`config.mk`:
```
export PLATFORM = asap7
export DESIGN_NAME = xpu_vpu_pc_tn_vlsu_bf16_nan_canon
export DESIGN_NICKNAME = d
export VERILOG_FILES = /design/src/rtl/xpu_vpu_pc_tn_vlsu_bf16_nan_canon.sv
export SDC_FILE = /design/constraint.sdc
export NUM_CORES = 1
export LEC_CHECK = 0
export ABC_AREA = 1
export BUFFER_PORTS_ARGS = -buffer_cell BUFx2_ASAP7_75t_R
export CORE_MARGIN = 2.5
export CORE_UTILIZATION = 50
export CORNER = WC
export DETAILED_ROUTE_END_ITERATION = 16
export GPL_TIMING_DRIVEN = 0
export MAX_ROUTING_LAYER = M5
export PLACE_DENSITY = 0.77
export SLEW_MARGIN = 20
export SYNTH_ARGS = -nofsm -noshare
export SYNTH_HDL_FRONTEND = slang
export SYNTH_SLANG_ARGS = --single-unit
```
`constraint.sdc`:
```
# times in ps, capacitances in fF
create_clock -name clk -period 1970 [get_ports clk]
set_input_delay 295.5 -clock clk [delete_from_list [all_inputs] [get_ports clk]]
set_output_delay 295.5 -clock clk [all_outputs]
set_load 2 [all_outputs]
```
`src/rtl/xpu_vpu_pc_tn_vlsu_bf16_nan_canon.sv`:
```
// Streaming bf16 NaN canonicaliser for the VLSU store path: one register stage, per-lane NaN mask,
// saturating NaN counter. Define XPU_VPU_BF16_NAN_PAYLOAD_KEEP_EN to keep sign/payload (quiet bit forced).
module xpu_vpu_pc_tn_vlsu_bf16_nan_canon #(
  parameter int LANES = 4,
  parameter int CNT_W = 16
) (
  input  logic                  clk,
  input  logic                  rst_n,
  input  logic                  in_vld,
  output logic                  in_rdy,
  input  logic [LANES*16-1:0]   in_data,
  input  logic [LANES-1:0]      in_mask,
  input  logic                  canon_en,
  output logic                  out_vld,
  input  logic                  out_rdy,
  output logic [LANES*16-1:0]   out_data,
  output logic [LANES-1:0]      out_nan_mask,
  output logic [CNT_W-1:0]      nan_cnt,
  input  logic                  nan_cnt_clr
);

  localparam int PC_W  = $clog2(LANES + 1);
  localparam int SUM_W = ((CNT_W > PC_W) ? CNT_W : PC_W) + 1;
  localparam logic [SUM_W-1:0] CNT_MAX = SUM_W'({CNT_W{1'b1}});

  logic                 out_vld_q, out_vld_d;
  logic [LANES*16-1:0]  out_data_q, out_data_d;
  logic [LANES-1:0]     out_nan_mask_q, out_nan_mask_d;
  logic [CNT_W-1:0]     nan_cnt_q, nan_cnt_d;

  logic                 accept;
  logic [LANES-1:0]     nan_lane;
  logic [LANES*16-1:0]  canon_data;
  logic [PC_W-1:0]      nan_pop;
  logic [SUM_W-1:0]     cnt_sum;

  assign in_rdy = !out_vld_q || out_rdy;
  assign accept = in_vld && in_rdy;

  // Per-lane classify and rewrite; inactive lanes are never flagged or modified.
  // NOTE: every always_comb output gets a default first so no path can infer a latch.
  always_comb begin
    nan_lane   = '0;
    canon_data = in_data;
    nan_pop    = '0;
    for (int i = 0; i < LANES; i++) begin
      nan_lane[i] = in_mask[i] && (in_data[16*i+7 +: 8] == 8'hFF) && (in_data[16*i +: 7] != 7'd0);
      if (nan_lane[i] && canon_en) begin
`ifdef XPU_VPU_BF16_NAN_PAYLOAD_KEEP_EN
        canon_data[16*i +: 16] = {in_data[16*i+15], 8'hFF, 1'b1, in_data[16*i +: 6]};
`else
        canon_data[16*i +: 16] = 16'h7FC0;
`endif
      end
      nan_pop = nan_pop + PC_W'(nan_lane[i]);
    end
  end

  always_comb begin
    out_vld_d      = out_vld_q;
    out_data_d     = out_data_q;
    out_nan_mask_d = out_nan_mask_q;
    if (accept) begin
      out_vld_d      = 1'b1;
      out_data_d     = canon_data;
      out_nan_mask_d = nan_lane;
    end else if (out_rdy) begin
      out_vld_d      = 1'b0;
    end
  end

  // Clear takes priority over the running total but still counts the beat accepted with it.
  always_comb begin
    cnt_sum   = (nan_cnt_clr ? '0 : SUM_W'(nan_cnt_q)) + (accept ? SUM_W'(nan_pop) : '0);
    nan_cnt_d = nan_cnt_q;
    if (nan_cnt_clr || accept) begin
      nan_cnt_d = (cnt_sum > CNT_MAX) ? CNT_MAX[CNT_W-1:0] : cnt_sum[CNT_W-1:0];
    end
  end

  // NOTE: sequential state uses non-blocking assignment so all flops update from pre-edge values.
  // The data register is reset as well, since out_data is defined as zero out of reset.
  always_ff @(posedge clk or negedge rst_n) begin
    if (!rst_n) begin
      out_vld_q      <= 1'b0;
      out_data_q     <= '0;
      out_nan_mask_q <= '0;
      nan_cnt_q      <= '0;
    end else begin
      out_vld_q      <= out_vld_d;
      out_data_q     <= out_data_d;
      out_nan_mask_q <= out_nan_mask_d;
      nan_cnt_q      <= nan_cnt_d;
    end
  end

  assign out_vld      = out_vld_q;
  assign out_data     = out_data_q;
  assign out_nan_mask = out_nan_mask_q;
  assign nan_cnt      = nan_cnt_q;

endmodule

```
`asap7_excerpts/config.mk`:
```
# From asap7/config.mk (excerpt)
# A value set with ?= is a default, which the design's own settings replace.
export DONT_USE_CELLS          = *x1p*_ASAP7* *xp*_ASAP7*
export DONT_USE_CELLS          += SDF* ICG*
export IO_PLACER_H             ?= M4
export IO_PLACER_V             ?= M5
export PLACE_DENSITY ?= 0.60
export MIN_ROUTING_LAYER       ?= M2
export MIN_CLK_ROUTING_LAYER   ?= M4
export MAX_ROUTING_LAYER       ?= M7
```
`asap7_excerpts/tech.lef`:
```
# From asap7/lef/asap7_tech_1x_201209.lef (excerpt)
LAYER M1
  TYPE ROUTING ;
  DIRECTION VERTICAL ;
  PITCH 0.036 ;
  WIDTH 0.018 ;
END M1
LAYER M2
  TYPE ROUTING ;
  DIRECTION HORIZONTAL ;
  WIDTH 0.018 ;
  PITCH 0.045 0.036 ;
END M2
LAYER M3
  TYPE ROUTING ;
  DIRECTION VERTICAL ;
  PITCH 0.036 ;
  WIDTH 0.018 ;
END M3
LAYER M4
  TYPE ROUTING ;
  DIRECTION HORIZONTAL ;
  PITCH 0.048 ;
  WIDTH 0.024 ;
END M4
LAYER M5
  TYPE ROUTING ;
  DIRECTION VERTICAL ;
  PITCH 0.048 ;
  WIDTH 0.024 ;
END M5
LAYER M6
  TYPE ROUTING ;
  DIRECTION HORIZONTAL ;
  PITCH 0.064 ;
  WIDTH 0.032 ;
END M6
LAYER M7
  TYPE ROUTING ;
  DIRECTION VERTICAL ;
  PITCH 0.064 ;
  WIDTH 0.032 ;
  TYPE ROUTING ;
  DIRECTION VERTICAL ;
END M7
# From asap7/lef/asap7sc7p5t_28_R_1x_220121a.lef (excerpt)
SITE asap7sc7p5t
  CLASS CORE ;
  SIZE 0.054 BY 0.270 ;
END asap7sc7p5t
```
`asap7_excerpts/setRC.tcl`:
```
# From asap7/setRC.tcl (excerpt)
# kohm/um and fF/um, for estimates until the routed wires are extracted.
set_layer_rc -layer M2 -resistance 4.62311E-02 -capacitance 1.84542E-01
set_layer_rc -layer M3 -resistance 3.63251E-02 -capacitance 1.53955E-01
set_layer_rc -layer M4 -resistance 2.03083E-02 -capacitance 1.89434E-01
set_layer_rc -layer M5 -resistance 1.93005E-02 -capacitance 1.71593E-01
set_layer_rc -layer M6 -resistance 1.18619E-02 -capacitance 1.76146E-01
set_layer_rc -layer M7 -resistance 1.25311E-02 -capacitance 1.47030E-01
set_wire_rc -signal -resistance 3.23151E-02 -capacitance 1.73323E-01
set_wire_rc -clock -resistance 5.13971E-02 -capacitance 1.44549E-01
```
`asap7_excerpts/cells.lib`:
```
/* Excerpt of the cell library that the flow read, with its values unchanged. It holds, for a
   selection of cell families, the type with the most instances after synthesis of run 1. It also
   covers part of the worst setup path after layout of run 1. Some of that path's arcs have their
   delay table, in full. The other tables are samples, cut to their first index points. All files
   have the units and conditions of the first. Other cells, attributes and tables are omitted. */
/* asap7/lib/NLDM/asap7sc7p5t_INVBUF_RVT_SS_nldm_220122.lib.gz */
library (asap7sc7p5t_INVBUF_RVT_SS_nldm_211120) {
  delay_model : table_lookup;
  capacitive_load_unit (1,ff);
  leakage_power_unit : "1pW";
  time_unit : "1ps";
  voltage_unit : "1V";
  nom_temperature : 100;
  nom_voltage : 0.63;
  operating_conditions (PVT_0P63V_100C) {
    process : 1;
    temperature : 100;
    voltage : 0.63;
  }
  lu_table_template (delay_template_7x7_x1) {
    variable_1 : input_net_transition;
    variable_2 : total_output_net_capacitance;
  }
  cell (BUFx6f_ASAP7_75t_R) {
    area : 0.1458;
    pin (Y) {
      direction : output;
      function : "A";
      max_capacitance : 184.32;
      timing () {
        related_pin : "A";
        timing_sense : positive_unate;
        timing_type : combinational;
        cell_fall (delay_template_7x7_x1) {
          index_1 ("5, 10, 20, 40, 80, 160, 320");
          index_2 ("2.88, 5.76, 11.52, 23.04, 46.08, 92.16, 184.32");
          values ( \
            "23.4347, 26.8166, 32.4494, 42.4492, 61.4884, 99.0754, 174.014", \
            "25.3251, 28.6431, 34.2268, 44.2316, 63.2571, 100.827, 175.808", \
            "28.8082, 32.1925, 37.8381, 47.8333, 66.8814, 104.484, 179.415", \
            "35.6888, 39.0962, 44.7122, 54.6717, 73.7153, 111.175, 186.126", \
            "45.8207, 49.4843, 55.4354, 65.6246, 84.6795, 122.125, 197.015", \
            "59.1864, 63.2342, 69.599, 80.1976, 99.4632, 136.81, 211.456", \
            "76.2117, 80.7925, 87.8708, 99.0524, 118.571, 156.154, 230.7" \
          );
        }
      }
    }
    pin (A) {
      direction : input;
      capacitance : 1.11924;
    }
  }
  cell (INVx1_ASAP7_75t_R) {
    area : 0.04374;
    leakage_power () {
      value : 707.158;
    }
    pin (Y) {
      direction : output;
      function : "!A";
      max_capacitance : 46.08;
    }
    pin (A) {
      direction : input;
      capacitance : 0.578766;
    }
  }
}
/* asap7/lib/NLDM/asap7sc7p5t_OA_RVT_SS_nldm_211120.lib.gz */
library (asap7sc7p5t_OA_RVT_SS_nldm_211120) {
  lu_table_template (delay_template_7x7_x1) {
    variable_1 : input_net_transition;
    variable_2 : total_output_net_capacitance;
  }
  cell (OAI21x1_ASAP7_75t_R) {
    area : 0.11664;
    pin (Y) {
      direction : output;
      function : "(!A1 * !A2) + (!B)";
      max_capacitance : 46.08;
      timing () {
        related_pin : "A2";
        timing_sense : negative_unate;
        timing_type : combinational;
        cell_rise (delay_template_7x7_x1) {
          index_1 ("5, 10, 20, 40, 80, 160, 320");
          index_2 ("0.72, 1.44, 2.88, 5.76, 11.52, 23.04, 46.08");
          values ( \
            "15.0176, 19.6374, 28.8024, 47.0691, 83.5024, 156.346, 302.021", \
            "16.3733, 20.9956, 30.1969, 48.4706, 84.9119, 157.78, 303.42", \
            "18.913, 23.5581, 32.7193, 51.0865, 87.5827, 160.341, 305.983", \
            "23.016, 28.2691, 37.8724, 56.1437, 92.663, 165.4, 311.097", \
            "28.5238, 35.1494, 46.5346, 66.335, 102.907, 175.657, 321.127", \
            "35.9965, 44.2445, 58.6975, 82.664, 122.738, 195.824, 341.827", \
            "45.8572, 56.72, 75.1071, 105.351, 154.094, 237.068, 381.341" \
          );
        }
      }
    }
    pin (A1) {
      direction : input;
      capacitance : 1.02824;
    }
    pin (A2) {
      direction : input;
      capacitance : 0.874367;
    }
    pin (B) {
      direction : input;
      capacitance : 1.16756;
    }
  }
}
/* asap7/lib/NLDM/asap7sc7p5t_SEQ_RVT_SS_nldm_220123.lib */
library (asap7sc7p5t_SEQ_RVT_SS_nldm_220123) {
  power_lut_template (passive_power_template_7x1) {
    variable_1 : input_transition_time;
  }
  cell (DFFASRHQNx1_ASAP7_75t_R) {
    area : 0.37908;
    leakage_power () {
      value : 4004.39;
    }
    pin (QN) {
      direction : output;
      function : "IQN";
      max_capacitance : 46.08;
    }
    pin (CLK) {
      direction : input;
      capacitance : 0.433982;
      internal_power () {
        when : "(!D * !RESETN * !SETN * !QN)";
        rise_power (passive_power_template_7x1) {
          index_1 ("5, 10, 20");
          values ( \
            "0.212268, 0.210696, 0.208206" \
          );
        }
      }
    }
    pin (D) {
      direction : input;
      capacitance : 0.527811;
    }
    pin (RESETN) {
      direction : input;
      capacitance : 0.704025;
    }
    pin (SETN) {
      direction : input;
      capacitance : 1.02641;
    }
    ff (IQN,IQNN) {
      clear : "!SETN";
      clocked_on : "CLK";
      next_state : "!D";
      preset : "!RESETN";
    }
  }
}
/* asap7/lib/NLDM/asap7sc7p5t_SIMPLE_RVT_SS_nldm_211120.lib.gz */
library (asap7sc7p5t_SIMPLE_RVT_SS_nldm_211120) {
  lu_table_template (delay_template_7x7_x1) {
    variable_1 : input_net_transition;
    variable_2 : total_output_net_capacitance;
  }
  power_lut_template (power_template_7x7_x1) {
    variable_1 : input_transition_time;
    variable_2 : total_output_net_capacitance;
  }
  cell (NAND2x1_ASAP7_75t_R) {
    area : 0.08748;
    leakage_power () {
      value : 1019.9;
    }
    pin (Y) {
      direction : output;
      function : "(!A) + (!B)";
      max_capacitance : 46.08;
    }
    pin (A) {
      direction : input;
      capacitance : 0.924899;
    }
    pin (B) {
      direction : input;
      capacitance : 0.924444;
    }
  }
  cell (NAND2x2_ASAP7_75t_R) {
    area : 0.1458;
    pin (Y) {
      direction : output;
      function : "(!A) + (!B)";
      max_capacitance : 92.16;
      timing () {
        related_pin : "B";
        timing_sense : negative_unate;
        timing_type : combinational;
        cell_rise (delay_template_7x7_x1) {
          index_1 ("5, 10, 20, 40, 80, 160, 320");
          index_2 ("1.44, 2.88, 5.76, 11.52, 23.04, 46.08, 92.16");
          values ( \
            "12.5531, 17.464, 26.9056, 45.491, 82.4488, 156.264, 303.832", \
            "14.2328, 19.1879, 28.5666, 47.2106, 84.1938, 158.037, 305.62", \
            "17.7064, 22.496, 32.0957, 50.7864, 87.796, 161.614, 309.143", \
            "23.2688, 29.5775, 39.4848, 58.0699, 95.0399, 168.9, 316.62", \
            "31.0298, 39.5017, 52.8463, 73.075, 109.878, 183.916, 331.318", \
            "41.5587, 53.3511, 71.7059, 99.4374, 140.659, 214.052, 361.348", \
            "56.8336, 72.1431, 97.1598, 135.037, 192.07, 276.073, 422.826" \
          );
        }
      }
    }
    pin (A) {
      direction : input;
      capacitance : 1.79122;
    }
    pin (B) {
      direction : input;
      capacitance : 1.91095;
    }
  }
  cell (NOR2x1_ASAP7_75t_R) {
    area : 0.08748;
    leakage_power () {
      value : 1352.53;
    }
    pin (Y) {
      direction : output;
      function : "(!A * !B)";
      max_capacitance : 46.08;
      internal_power () {
        related_pin : "B";
        rise_power (power_template_7x7_x1) {
          index_1 ("5, 10, 20");
          index_2 ("0.72, 1.44, 2.88");
          values ( \
            "0.179063, 0.181669, 0.1831", \
            "0.174262, 0.177388, 0.180003", \
            "0.170389, 0.172932, 0.176836" \
          );
        }
      }
    }
    pin (A) {
      direction : input;
      capacitance : 0.940205;
    }
    pin (B) {
      direction : input;
      capacitance : 0.955654;
    }
  }
}
```
---- Word level (Yosys, flattened, before mapping) ----
Cells that the tools add are included.
operators by class
  magnitude comparators ................... 1
  shift operators ......................... 0
  bitwise logic cells ..................... 0
  div/mod/pow operators ................... 0
  add/subtract/negate cells ............... 4
  multiplexer cells ....................... 9
  $mul .................................... 0
  eq/ne operators ......................... 4
  reductions and logical operators ........ 21
operator list
  cell                                                                               number
  16-bit 2-to-1 mux                                                                  6
  8-bit == test, second input constant                                               4
  7-bit nonzero test                                                                 4
  16-bit by 3-bit adder with 17-bit output                                           1
  17-bit by 16-bit greater-than comparator with 1-bit output, second input constant  1
  1-bit logical AND                                                                  13
  2-bit by 1-bit adder with 3-bit output                                             1
  3-bit by 1-bit adder with 3-bit output                                             1
  3-bit 2-to-1 mux                                                                   1
  1-bit by 1-bit adder with 2-bit output                                             1
  1-bit logical OR                                                                   2
  1-bit 2-to-1 mux                                                                   2
  2-bit nonzero test                                                                 1
  1-bit zero test                                                                    1
storage, ports and cells
  bits in writable memories ............... 0
  bits in latches ......................... 0
  bits in read-only memories .............. 0
  memories ................................ 0
  output and inout port bits .............. 86
  bits in registers ....................... 85
  logic and storage cells ................. 43

---- Depth between registers and ports, before layout ----
Gate-level depths: netlist of run 1.
  word-level depth ........................ 10
  mapped depth ............................ 18
  mapped depth without buffers ............ 17

---- Least setup slack after synthesis of run 1 ----
OpenSTA, ideal clock, no wires.
  kind .................................... input to register
  start ................................... input in_data[51]
  end ..................................... register nan_cnt_q[12] (netlist: nan_cnt[12])
  arrival time ............................ 881.5 ps
  path buffers ............................ 1
  library setup time ...................... 39.8 ps
  stages .................................. 17
  slack ................................... 1,048.8 ps
  cell sequence ........................... NOR2x1 AND2x2 NAND2x1 NAND3x1 FAx1 BUFx6f NAND2x2 INVx3 NOR2x2 NAND2x2 NOR2x2 NAND2x2 NAND2x2 INVx2 OAI21x1 NAND3x2 NAND3x1
between the ends
  word-level cells in the longest chain between the ends .. 7
RTL lines
  what                                                        line  RTL
  start, declared                                             11    input logic [LANES*16-1:0] in_data,
  7-bit nonzero test *                                        47    nan_lane[i] = in_mask[i] && (in_data[16*i+7 +: 8] == 8'hFF) && (in_data[16*i +: 7] != 7'd0);
  1-bit logical AND *                                         47
  3-bit by 1-bit adder with 3-bit output *                    55    nan_pop = nan_pop + PC_W'(nan_lane[i]);
  3-bit 2-to-1 mux *                                          74    cnt_sum = (nan_cnt_clr ? '0 : SUM_W'(nan_cnt_q)) + (accept ? SUM_W'(nan_pop) : '0);
  16-bit by 3-bit adder with 17-bit output *                  74
  17-bit by 16-bit greater-than comparator with 1-bit output  77    nan_cnt_d = (cnt_sum > CNT_MAX) ? CNT_MAX[CNT_W-1:0] : cnt_sum[CNT_W-1:0];
  16-bit 2-to-1 mux *                                         77
  end signal, assigned                                        93    nan_cnt_q <= nan_cnt_d;
  end, declared                                               29    logic [CNT_W-1:0] nan_cnt_q, nan_cnt_d;
Mark *: on every way between the ends. The rest lies on a longest branch, timed or not.
A chain may end at the register's enable or synchronous reset.

---- Worst setup path after layout of run 1 ----
Ends and elaborated chain as after synthesis.

---- The excerpt's cells in the synthesized netlist of run 1 ----
instances and area
  cell type         number  total area (µm²)
  INVx1             133     5.817
  NOR2x1            92      8.048
  DFFASRHQNx1       85      32.222
  NAND2x1           57      4.986
  OAI21x1           22      2.566
  NAND2x2           7       1.021
  BUFx6f            1       0.146
  other types (24)  219     24.042
  all cells         616     78.849

---- Worst setup path after layout of run 1, arc by arc ----
Extracted parasitics: loads include the wires, and delays are computed at the effective capacitance, not at the whole load.
launch
  kind .................................... input to register
  input arrival ........................... 295.5 ps
arc by arc
  cell type  pins       edge in and out  wire delay to the input (ps)  slew at the input (ps)  load (fF)  cell delay (ps)
  BUFx2      A -> Y     rise -> rise     0.1                           0.3                     1.74       23.6
  NOR2x1     A -> Y     rise -> fall     0.3                           18.9                    2.06       23.7
  AND2x2     A -> Y     fall -> fall     0.2                           29.3                    2.16       40.6
  NAND2x1    B -> Y     fall -> rise     0.2                           19.4                    3.46       35.0
  NAND3x1    A -> Y     rise -> fall     0.9                           62.6                    5.52       48.2
  FAx1       B -> CON   fall -> rise     0.7                           67.2                    2.93       78.6
  FAx1       CON -> SN  rise -> fall     0.0                           116.6                   1.15       42.8
  BUFx6f     A -> Y     fall -> fall     0.1                           62.1                    6.83       45.8
  NAND2x2    A -> Y     fall -> rise     0.3                           20.7                    4.08       29.0
  INVx3      A -> Y     rise -> fall     0.3                           41.2                    3.75       21.6
  NOR2x2     A -> Y     fall -> rise     0.2                           23.1                    3.30       24.8
  NAND2x2    B -> Y     rise -> fall     0.6                           35.5                    4.88       26.6
  NOR2x2     A -> Y     fall -> rise     0.7                           35.5                    1.83       22.5
  NAND2x2    A -> Y     rise -> fall     0.1                           30.3                    3.05       20.5
  NAND2x2    B -> Y     fall -> rise     0.2                           26.5                    4.78       30.9
  INVx2      A -> Y     rise -> fall     0.8                           46.4                    2.03       20.5
  OAI21x1    A2 -> Y    fall -> rise     0.1                           21.7                    5.60       50.3
  NAND3x2    A -> Y     rise -> fall     0.5                           94.3                    9.39       51.8
  NAND3x1    B -> Y     fall -> rise     0.5                           70.1                    0.59       36.6
end of the path
  arrival time ............................ 975.8 ps
  required time ........................... 2,029.1 ps
  slack ................................... 1,053.2 ps

==> metrics.txt, run 1 <==
Detailed Route Iter0 Violations 154; most common cell in the netlist INVx1; # rows 45; vias in the first global route 5,866; critical path's largest stage delay 121 ps; overall routed net length 1960 µm; Mapped Avg Cell Area 0.128 µm²; global route overflow 0; mapped cell area 78.8 µm²; fmax 1.09 GHz; Initial Utilization 52.0%; first drt pass iteration count 3; via-per-instance ratio 6.27; first-pass GRT wire length 3040 µm; fraction of registers with async set/reset 100%; clock root cell BUFx4; DP Area 97.3 µm²; cts repair resizes 0; CP cell instances BUFx2 -> NOR2x1 -> AND2x2 -> NAND2x1 -> NAND3x1 -> FAx1 -> BUFx6f -> NAND2x2 -> INVx3 -> NOR2x2 -> NAND2x2 -> NOR2x2 -> NAND2x2 -> NAND2x2 -> INVx2 -> OAI21x1 -> NAND3x2 -> NAND3x1; final setup margin 1053 ps; CP Launch Type input pin; Worst path slowest cell FAx1; Total Neg Setup Slack 0 ps; outcome complete, no violations; clock buffer depth 2; DR WL/cell 2.03 µm; Netlist cell types 31; Pwr Total 84.7 µW; placed cells 950; Setup WS pre-CTS 953 ps; Yosys reg bits 85; Top cell by count, worst path NAND2x2; unrepaired setup endpoints after global routing false; pin count of the biggest net entering global routing 37; gr usage total 10.1%; Top Ports 160; TritonCTS clock tree done; Synth top cells by count INVx1 (133), NOR2x1 (92), DFFASRHQNx1 (85); clk sink count 85; sequential area share after synthesis 40.9%; slew margin rel. 55.6%; critical path's top delay family simple AND/OR/NAND/NOR gates; Crit Path Max Fanout 8; design area 98.7 µm²; Die Area 308 µm²; Setup CP Type input pin to register; predominant post-synthesis flop cell DFFASRHQNx1; CTS clock-pin slew for the worst setup and hold paths 39 ps; total CTS buffers 9; top area cells in the synthesized netlist DFFASRHQNx1 (41%), NOR2x1 (10%), INVx1 (7.4%), NAND2x1 (6.3%), AO21x1 (5.1%); CP arrival 976 ps; Worst-Skew Late Latency 93 ps; hold_buf cts 0; Area Overhead vs Synth 25.2%; Tmin final 917 ps; via count 6,044; Hold Path Class register to register; Worst EP required 2029 ps; Buffers on Ports 158; CP Buf/Inv Count 4; Synth top area share 40.9%; maxcap violations 0; Yosys warning count 1; Die Span Y 17.6 µm; CTS H-tree lvls 3; Antenna Nets Post-Route 0; final count of negative-setup-slack endpoints 0; final RePlAce weighted congestion 0.614; crit share post-route 46.5%; PD cells 858 mW/mm²; layout cell share with drive strength beyond 1 28.8%; Worst VDD drop 0.322 mV; Final Non-Filler Cells 964; Core Area 152 µm²; Final Net Count 947; DP HPWL 1680 µm; Pleak 955 nW; critical path capture point type register; postcts setup bufs 0; Slew Limit Fails 0; clk_skew 6.24 ps; cells after synthesis 616; Tightest Pin Transition 142 ps; Die Wd 17.6 µm; Remaining DRCs 0; Yosys top cell by area DFFASRHQNx1; diode count 0; Final Hold Vio Count 0
==> power by group <==
part | switching [mW] | leakage, nW | internal [mW]
registers | 0.00228 | 189 | 0.0347
clock network | 0.0134 | 23.7 | 0.00883
logic | 0.0137 | 742 | 0.0108
total | 0.0294 | 955 | 0.0544
==> layer usage <==
metal	up-vias	global-route usage [%]	part of all wire, %	routed length, µm
M3	383	14.8	45	873
M2	3225	14.7	33	636
M5	0	3.65	7.8	152
M4	120	5.31	15	292
M6	0	-	0	0
M7	-	-	0	0
M1	2316	-	-	-
==> kinds of logic after synthesis <==
| family | Yosys count | share of synthesized area [%] |
|---|---|---|
| AOI/OAI and AO/OA | 113 | 15.5 |
| xor gates and xnor gates | 6 | 1.22 |
| adders and majority gates | 3 | 0.684 |
| buffers and inverters | 154 | 9.39 |
| DFF | 85 | 40.9 |
| other | 1 | 0.0555 |
| and+or+nand+nor | 254 | 32.2 |
==> registers in the layout, indices dropped and copies added, names as in the netlist <==
| name | count |
|---|---|
| nan_cnt | 16 |
| out_nan_mask | 4 |
| out_data | 64 |
| out_vld | 1 |
==> final cells by class <==
cell class	instances	area, µm²
well taps	90	2.62
plain buffers	19	1.46
clock inverters	3	0.277
fillers	843	52.8
clock buffers	11	1.17
tie cells	85	3.72
multi-input cells	376	39.2
flip-flops and latches	85	32.2
inverters	135	5.95
repair buffers	160	12.1
==> layout by cell type (no fill, tap or decap), types with 2 or more instances in the layout <==
master         n
BUFx2        176
INVx1        133
NOR2x1        92
DFFASRHQNx1   85
TIEHIx1       85
NAND2x1       57
AO21x1        46
AND2x2        38
OAI21x1       22
AO22x1        21
NAND3x1       20
AOI21x1       19
AND3x1        17
NOR3x1        12
BUFx4          9
NAND2x2        7
XOR2x2         5
NOR2x2         3
AND4x1         3
AOI22x1        3
OR3x1          2
FAx1           2
INVx4          2
==> stage by stage <==
| step | utilization [%] | hold WS (ps) |
|---|---|---|
| after floorplan | - | 79.6 |
| after global placement | 63.8 | 83.3 |
| after detailed placement | 64.2 | 82.6 |
| after CTS | 65.1 | 84.4 |
| after global routing | 65.1 | 87.7 |
| final | 65.1 | 84.9 |
==> worst paths after layout <==
| kind | start | endpoint | slack (ps) | cells past startpoint |
|---|---|---|---|---|
| setup / recovery | in_data[51] | nan_cnt[12] | 1053 | 18 |
| hold / removal | nan_cnt[15] | nan_cnt[15] | 85 | 1 |
| setup reg to reg | out_vld | nan_cnt[5] | 1363 | 10 |
| hold reg to reg | nan_cnt[15] | nan_cnt[15] | 85 | 1 |
| max in group asynchronous | rst_n | out_data[40] | 1622 | 3 |
| min in group asynchronous | rst_n | out_data[36] | 201 | 1 |
==> worst reg2reg max path, stage delays in order, from the launching register on <==
cell,delay [ps]
DFFASRHQNx1,96
NOR2x1,32
NOR2x1,36
BUFx2,72
INVx1,81
OAI21x1,60
INVx1,28
AOI21x1,53
NAND3x1,48
XOR2x2,56
NAND2x1,17
Note: power is estimated with default switching activity, not from simulation.
==> run 2, diff against run 1 <==
--- a/config.mk
+++ b/config.mk
@@ -8,12 +8,12 @@
 export ABC_AREA = 1
 export BUFFER_PORTS_ARGS = -buffer_cell BUFx2_ASAP7_75t_R
 export CORE_MARGIN = 2.5
-export CORE_UTILIZATION = 50
+export CORE_UTILIZATION = 49
 export CORNER = WC
 export DETAILED_ROUTE_END_ITERATION = 16
 export GPL_TIMING_DRIVEN = 0
 export MAX_ROUTING_LAYER = M5
-export PLACE_DENSITY = 0.77
+export PLACE_DENSITY = 0.78
 export SLEW_MARGIN = 20
 export SYNTH_ARGS = -nofsm -noshare
 export SYNTH_HDL_FRONTEND = slang
==> constraint.sdc (replaced) <==
# times in ps, capacitances in fF
create_clock -name clk -period 790 [get_ports clk]
set_input_delay 118.5 -clock clk [delete_from_list [all_inputs] [get_ports clk]]
set_output_delay 118.5 -clock clk [all_outputs]
set_load 2 [all_outputs]
==> run 2 against run 1 <==
Effect of this change: critical path depth stayed put; routed wire length is 0.46% lower; via count is 2.1% lower; non-clock buffer count stayed put; clock-buffer cell count stayed put; final cell count is 0.31% higher; core utilization is 2.0 points lower; clock power grew to 2.8 times the previous value; register-to-register slack worse by 1200 ps.
==> metrics.txt, run 2 (same netlist as run 1, synthesis figures left out) <==
cts repair resizes 0 (unchanged); vias in the first global route 5,550 (-5.4%); most common cell after layout, fill and taps aside BUFx2; layout cell share with drive strength beyond 1 28.9% (+0.081 points); slew margin rel. 56.7% (+1.0 points); switching share of total power 34.7% (about the same); TritonCTS clock tree done; placed cells 952 (+0.21%); Setup WS pre-CTS -47.4 ps (-1000 ps); Worst VDD drop 0.813 mV (+150%); Die Span Y 17.7 µm (+0.73%); CP arrival 796 ps (-180 ps); Core Area 157 µm² (+3.5%); outcome complete, no violations; Setup CP Type input pin to register; Antenna Nets Post-Route 0 (unchanged); total CTS buffers 9 (unchanged); Initial Utilization 50.2% (-1.8 points); Worst R2R Start out_vld; PD cells 2180 mW/mm² (+150%); first drt pass iteration count 4 (+1); Hold Path Class input pin to asynchronous set/reset pin; postcts setup bufs 0 (unchanged); crit share post-route 93.2%; Tmin final 737 ps; gr usage total 9.73% (-0.40 points); CP Launch Type input pin; Crit Path Max Fanout 8 (unchanged); clock buffer depth 2 (unchanged); first-pass GRT wire length 2990 µm (-1.6%); Final Non-Filler Cells 967 (+0.31%); CTS clock-pin slew for the worst setup and hold paths 41 ps (+2 ps); DR WL/cell 2.01 µm (-0.77%); Remaining DRCs 0 (unchanged); P_int 140 µW (+160%); critical path capture point type register; Filler Cells Inserted 919 (+9.0%); Top Ports 160 (unchanged); final setup margin 53.4 ps (-1000 ps); clk_skew 6.51 ps (+0.264 ps); via-per-instance ratio 6.12 (-2.4%); Detailed Route Iter0 Violations 76 (-51%); Worst EP required 849 ps (-1180 ps); Pleak 962 nW (+0.74%); via count 5,916 (-2.1%); unrepaired setup endpoints after global routing false; maxcap violations 0 (unchanged); Tightest Pin Transition 139 ps (-3.32 ps); most frequent cells in the layout BUFx2 (175), INVx1 (133), NOR2x1 (92); final count of negative-setup-slack endpoints 0 (unchanged); Final Hold Vio Count 0 (unchanged); clock root cell BUFx4; Comb power frac 28.6% (-1.3 points); multi-input logic area 39.2 µm² (unchanged); Die Wd 17.7 µm (+0.73%); register area 32.2 µm² (unchanged); crit path from in_data[51]; Buffers on Ports 158 (unchanged); Area Overhead vs Synth 25.7%; Slew Limit Fails 0 (unchanged); hold_buf cts 0 (unchanged); clk sink count 85 (unchanged); CTS H-tree lvls 3 (unchanged); clock share of power 28.7% (+2.5 points); pin count of the biggest net entering global routing 40 (+8.1%); # rows 46 (+2.2%); final RePlAce weighted congestion 0.588 (-4.2%); Die Area 313 µm² (+1.5%); Final Net Count 947 (unchanged); global route overflow 0 (unchanged); P_sw 75.0 µW (+160%); max reg flops 64 (unchanged); fmax 1.36 GHz; DP HPWL 1640 µm (-2.5%); Seq pwr share 42.7% (-1.2 points); diode count 0 (unchanged); Worst-Skew Late Latency 95 ps (about the same); overall routed net length 1950 µm (-0.46%)
run 2: layout make-up:
cell class	count	area share, %
multi-input combinational	376	39.5
clock buffer	11	1.34
tie	85	3.75
clock inverter	4	0.368
sequential	85	32.5
tap	92	2.71
inverter	135	6.00
buffer	19	1.47
timing repair buffer	160	12.3
run 2: path summary, 6_finish.rpt:
kind | to | cells past startpoint | slack [ps]
setup / recovery | nan_cnt[12] | 18 | 53
hold / removal | out_data[34] | 1 | 23
setup reg to reg | nan_cnt[5] | 10 | 184
hold reg to reg | out_data[38] | 1 | 83
max in group asynchronous | out_data[45] | 2 | 666
min in group clk | out_data[26] | 2 | 50
run 2: routing by layer:
layer | GRT usage [%] | wire length [µm]
M7 | - | 0
M5 | 3.38 | 133
M2 | 15.2 | 693
M3 | 13.7 | 861
M4 | 4.54 | 257
M6 | - | 0
run 2: critical path: stages:
cell and delay [ps]:
BUFx2 24, NOR2x1 23, AND2x2 40, NAND2x1 35, NAND3x1 49, FAx1 123, BUFx6f 46, NAND2x2 29
INVx3 22, NOR2x2 25, NAND2x2 26, NOR2x2 23, NAND2x2 20, NAND2x2 31, INVx2 20, OAI21x1 48
NAND3x2 51, NAND3x1 36
run 2: power by group through the flow:
| stage | clock network, mW | logic [mW] | registers [mW] |
|---|---|---|---|
| after detailed placement | 0 | 0.0627 | 0.0943 |
| after CTS | 0.0630 | 0.0628 | 0.0922 |
| after global routing | 0.0664 | 0.0660 | 0.0927 |
| final | 0.0620 | 0.0619 | 0.0922 |
| after floorplan | 0 | 0.0365 | 0.0936 |
| after global placement | 0 | 0.0612 | 0.0944 |
run 2: stage by stage:
stage / power, mW / hold WS (ps) / instance area [µm²] / util (%) / setup TNS [ps]
2_1_floorplan: 0.130 / 79.6 / 82.5 / - / 0
3_3_place_gp: 0.156 / 83.4 / 96.7 / 61.6 / -356
3_5_place_dp: 0.157 / 82.9 / 97.4 / 62.1 / -411
4_1_cts: 0.218 / 20.1 / 99.1 / 63.1 / 0
5_1_grt: 0.225 / 15.4 / 99.1 / 63.1 / 0
6_report: 0.216 / 22.8 / 99.1 / 63.1 / 0
==> run 3, diff against run 2 <==
--- a/config.mk
+++ b/config.mk
@@ -5,10 +5,10 @@
 export SDC_FILE = /design/constraint.sdc
 export NUM_CORES = 1
 export LEC_CHECK = 0
-export ABC_AREA = 1
+export ABC_AREA = 0
 export BUFFER_PORTS_ARGS = -buffer_cell BUFx2_ASAP7_75t_R
 export CORE_MARGIN = 2.5
-export CORE_UTILIZATION = 49
+export CORE_UTILIZATION = 47
 export CORNER = WC
 export DETAILED_ROUTE_END_ITERATION = 16
 export GPL_TIMING_DRIVEN = 0
==> run 3 against run 2 <==
Effect of this change: clock power down 5.3%; power down 4.3%; core utilization up 1.0 points; hold slack worse by 7.0 ps; setup slack worse by 43 ps; final cell count down 18%; combinational power down 7.6%; highest routed layer unchanged; clock skew down 0.80 ps; synthesized cell count down 28%; first-iteration DRC count up 30%; routed wire length down 12%; clock-buffer cell count up 1.
==> metrics.txt, run 3 <==
clock root cell BUFx4; CP Launch Type input pin; Buffers on Ports 159 (+0.63%); max reg flops 64 (unchanged); Slew Limit Fails 0 (unchanged); Seq pwr share 44.0% (+1.3 points); Setup CP Type input pin to register; first-pass GRT wire length 2560 µm (-14%); Worst EP required 854 ps (+5 ps); Final Net Count 782 (-17%); top area cells in the synthesized netlist DFFASRHQNx1 (50%), INVx1 (6.7%), AO22x1 (5.8%), AO21x1 (5.2%), AND2x2 (4.8%); most common cell in the netlist INVx1; P_int 138 µW (-1.3%); number of cells on the worst reg-to-reg path 11 (+1); GR Util M3 13.0% (-0.72 points); Antenna Nets Post-Route 0 (unchanged); pin count of the biggest net entering global routing 41 (+2.5%); # rows 42 (-8.7%); outcome complete, no violations; DP HPWL 1420 µm (-13%); CP arrival 843 ps (+48 ps); Pleak 840 nW (-13%); CTS clock-pin slew for the worst setup and hold paths 37 ps (-4 ps); switching share of total power 32.7% (-2.0 points); Worst VDD drop 1.29 mV (+59%); M4 Track Usage GR 6.34% (+1.8 points); Yosys top cell by area DFFASRHQNx1; gr usage total 9.54% (-0.19 points); Die Span Y 16.7 µm (-5.8%); Yosys reg bits 85 (unchanged); Pwr Total 207 µW (-4.3%); Most Used Layer, Global Route M2; Worst-Skew Late Latency 94 ps (about the same); critical path capture point type register; Comb power frac 27.7% (-0.9 points); first drt pass iteration count 4 (unchanged); clk sink count 85 (unchanged); TritonCTS clock tree done; Hold Path Class input pin to asynchronous set/reset pin; mapped cell area 63.8 µm² (-19%); clock share of power 28.4% (-0.3 points); Die Area 277 µm² (-11%); final setup margin 10.6 ps (-42.8 ps); Setup WS pre-CTS -162 ps (-115 ps); fmax 1.28 GHz (-5.5%); PD cells 2450 mW/mm² (+12%); Core Area 132 µm² (-16%); clk_skew 5.71 ps (-0.796 ps); Tmin final 779 ps (+42.8 ps); most frequent cells in the layout BUFx2 (183), INVx1 (98), DFFASRHQNx1 (85), TIEHIx1 (85), AO21x1 (38); fraction of registers with async set/reset 100% (unchanged); Final Hold Vio Count 0 (unchanged); GR Layer Usage M2 14.1% (-1.1 points); cells after synthesis 442 (-28%); layout cell share with drive strength beyond 1 40.3% (+11 points); Die Wd 16.7 µm (-5.8%); Yosys warning count 1 (unchanged); Remaining DRCs 0 (unchanged); via-per-instance ratio 6.39 (+4.4%); Detailed Route Iter0 Violations 99 (+30%); P_sw 67.7 µW (-9.8%); predominant post-synthesis flop cell DFFASRHQNx1; sequential area share after synthesis 50.5% (+9.6 points); crit share post-route 98.7% (+5.4 points); cts repair resizes 0 (unchanged); maxcap violations 0 (unchanged); final count of negative-setup-slack endpoints 0 (unchanged); final RePlAce weighted congestion 0.607 (+3.2%); hold_buf cts 0 (unchanged); Filler Cells Inserted 737 (-20%); Area Overhead vs Synth 32.3%; via count 5,070 (-14%); Initial Utilization 48.5% (-1.7 points); clock buffer depth 2 (unchanged); most common cell after layout, fill and taps aside BUFx2; total CTS buffers 9 (unchanged); Crit Path Max Fanout 5 (-3); Top Ports 160 (unchanged); global route overflow 0 (unchanged); DR WL/cell 2.16 µm (+7.3%); Tightest Pin Transition 92.1 ps (-46.6 ps); vias in the first global route 4,804 (-13%); Netlist cell types 34 (+9.7%); Synth top cells by count INVx1 (98), DFFASRHQNx1 (85), AO21x1 (38); CTS H-tree lvls 3 (unchanged); diode count 0 (unchanged); Mapped Avg Cell Area 0.144 µm² (+13%); Synth top area share 50.5% (+9.6 points); overall routed net length 1720 µm (-12%); slew margin rel. 71.2% (+15 points)
[run 3: cell types whose count changed after synthesis, moves of 8 or more]
cell and change:
AOI21x1 -18, OR2x2 +8, NOR3x1 -12, NAND3x1 -18, OR3x1 +8, NAND2x1 -45, XNOR2x2 +14, AO21x1 -8
NOR2x1 -87, OR4x1 +21, AND3x1 -8, OAI21x1 -13, INVx1 -35
[run 3: power groups by stage]
stage                     combinational, mW  clock, mW  sequential [mW]
after detailed placement             0.0576          0           0.0932
after CTS                            0.0579     0.0594           0.0910
after global routing                 0.0609     0.0629           0.0914
after global placement               0.0562          0           0.0931
after floorplan                      0.0322          0           0.0925
final                                0.0572     0.0587           0.0909
[run 3: cells by family (layout without fill, tap and decap cells)]
family                   after synthesis  in the layout  share of synthesized area [%]
buffers and inverters                120            304                           9.59
adder cells (fa/ha/maj)                6              6                           1.46
AO/OA/AOI/OAI                         94             94                           16.3
AND/OR/NAND/NOR                      121            121                           18.3
other                                  1             85                         0.0685
flip-flops                            85             85                           50.5
XOR/XNOR                              15             15                           3.77
[run 3: worst paths after layout]
path / end / from / slack [ps]
worst min register to register: out_data[54] / out_data[54] / 83
max in group asynchronous: out_data[22] / rst_n / 693
worst max-delay path: nan_cnt[1] / in_data[22] / 11
min in group clk: out_data[15] / in_data[15] / 46
worst min-delay path: out_data[45] / rst_n / 16
worst max register to register: nan_cnt[1] / out_vld / 165
[run 3: area by class of cell]
class	count	area, µm²	area share [%]
clock buffer	12	1.37	1.62
inverter	99	4.37	5.18
clock inverter	3	0.233	0.276
tap	84	2.45	2.90
timing repair buffer	169	12.9	15.3
tie	85	3.72	4.40
buffer	21	1.75	2.07
multi-input combinational	236	25.5	30.1
sequential	85	32.2	38.1
[run 3: per-layer routing]
layer | up-vias | routed length, µm
M7 | - | 0
M6 | 0 | 0
M5 | 0 | 103
M4 | 100 | 319
M3 | 406 | 721
M2 | 2681 | 571
M1 | 1883 | -
[run 3: worst max-delay path, stage by stage]
cell and delay, ps:
BUFx2 26, OR4x1 59, OR4x1 71, NAND2x2 33
FAx1 64, BUFx3 42, INVx1 13, OR4x1 56
AO21x1 35, OA21x2 28, BUFx6f 29, AO211x2 36
OA211x2 65, OR4x1 61, BUFx6f 30, OA211x2 57
NOR2x2 16
[run 3: what timing repair did]
item,CTS,global route
setup endpoints to repair,15,1
cloned,0,0
pin swaps,2,3
setup buffers,3,5
[run 3: through the flow]
| step | hold slack [ps] | instances | area, µm² | TNS, ps | utilization (%) |
|---|---|---|---|---|---|
| floorplan | 80.3 | 526 | 67.5 | -624 | - |
| global placement | 83.3 | 769 | 81.6 | -1775 | 61.9 |
| detailed placement | 85.3 | 771 | 82.2 | -1838 | 62.5 |
| CTS | 13.5 | 789 | 84.1 | 0 | 63.9 |
| global route | 7.81 | 794 | 84.5 | -3.25 | 64.2 |
| finish | 15.9 | 794 | 84.5 | 0 | 64.2 |
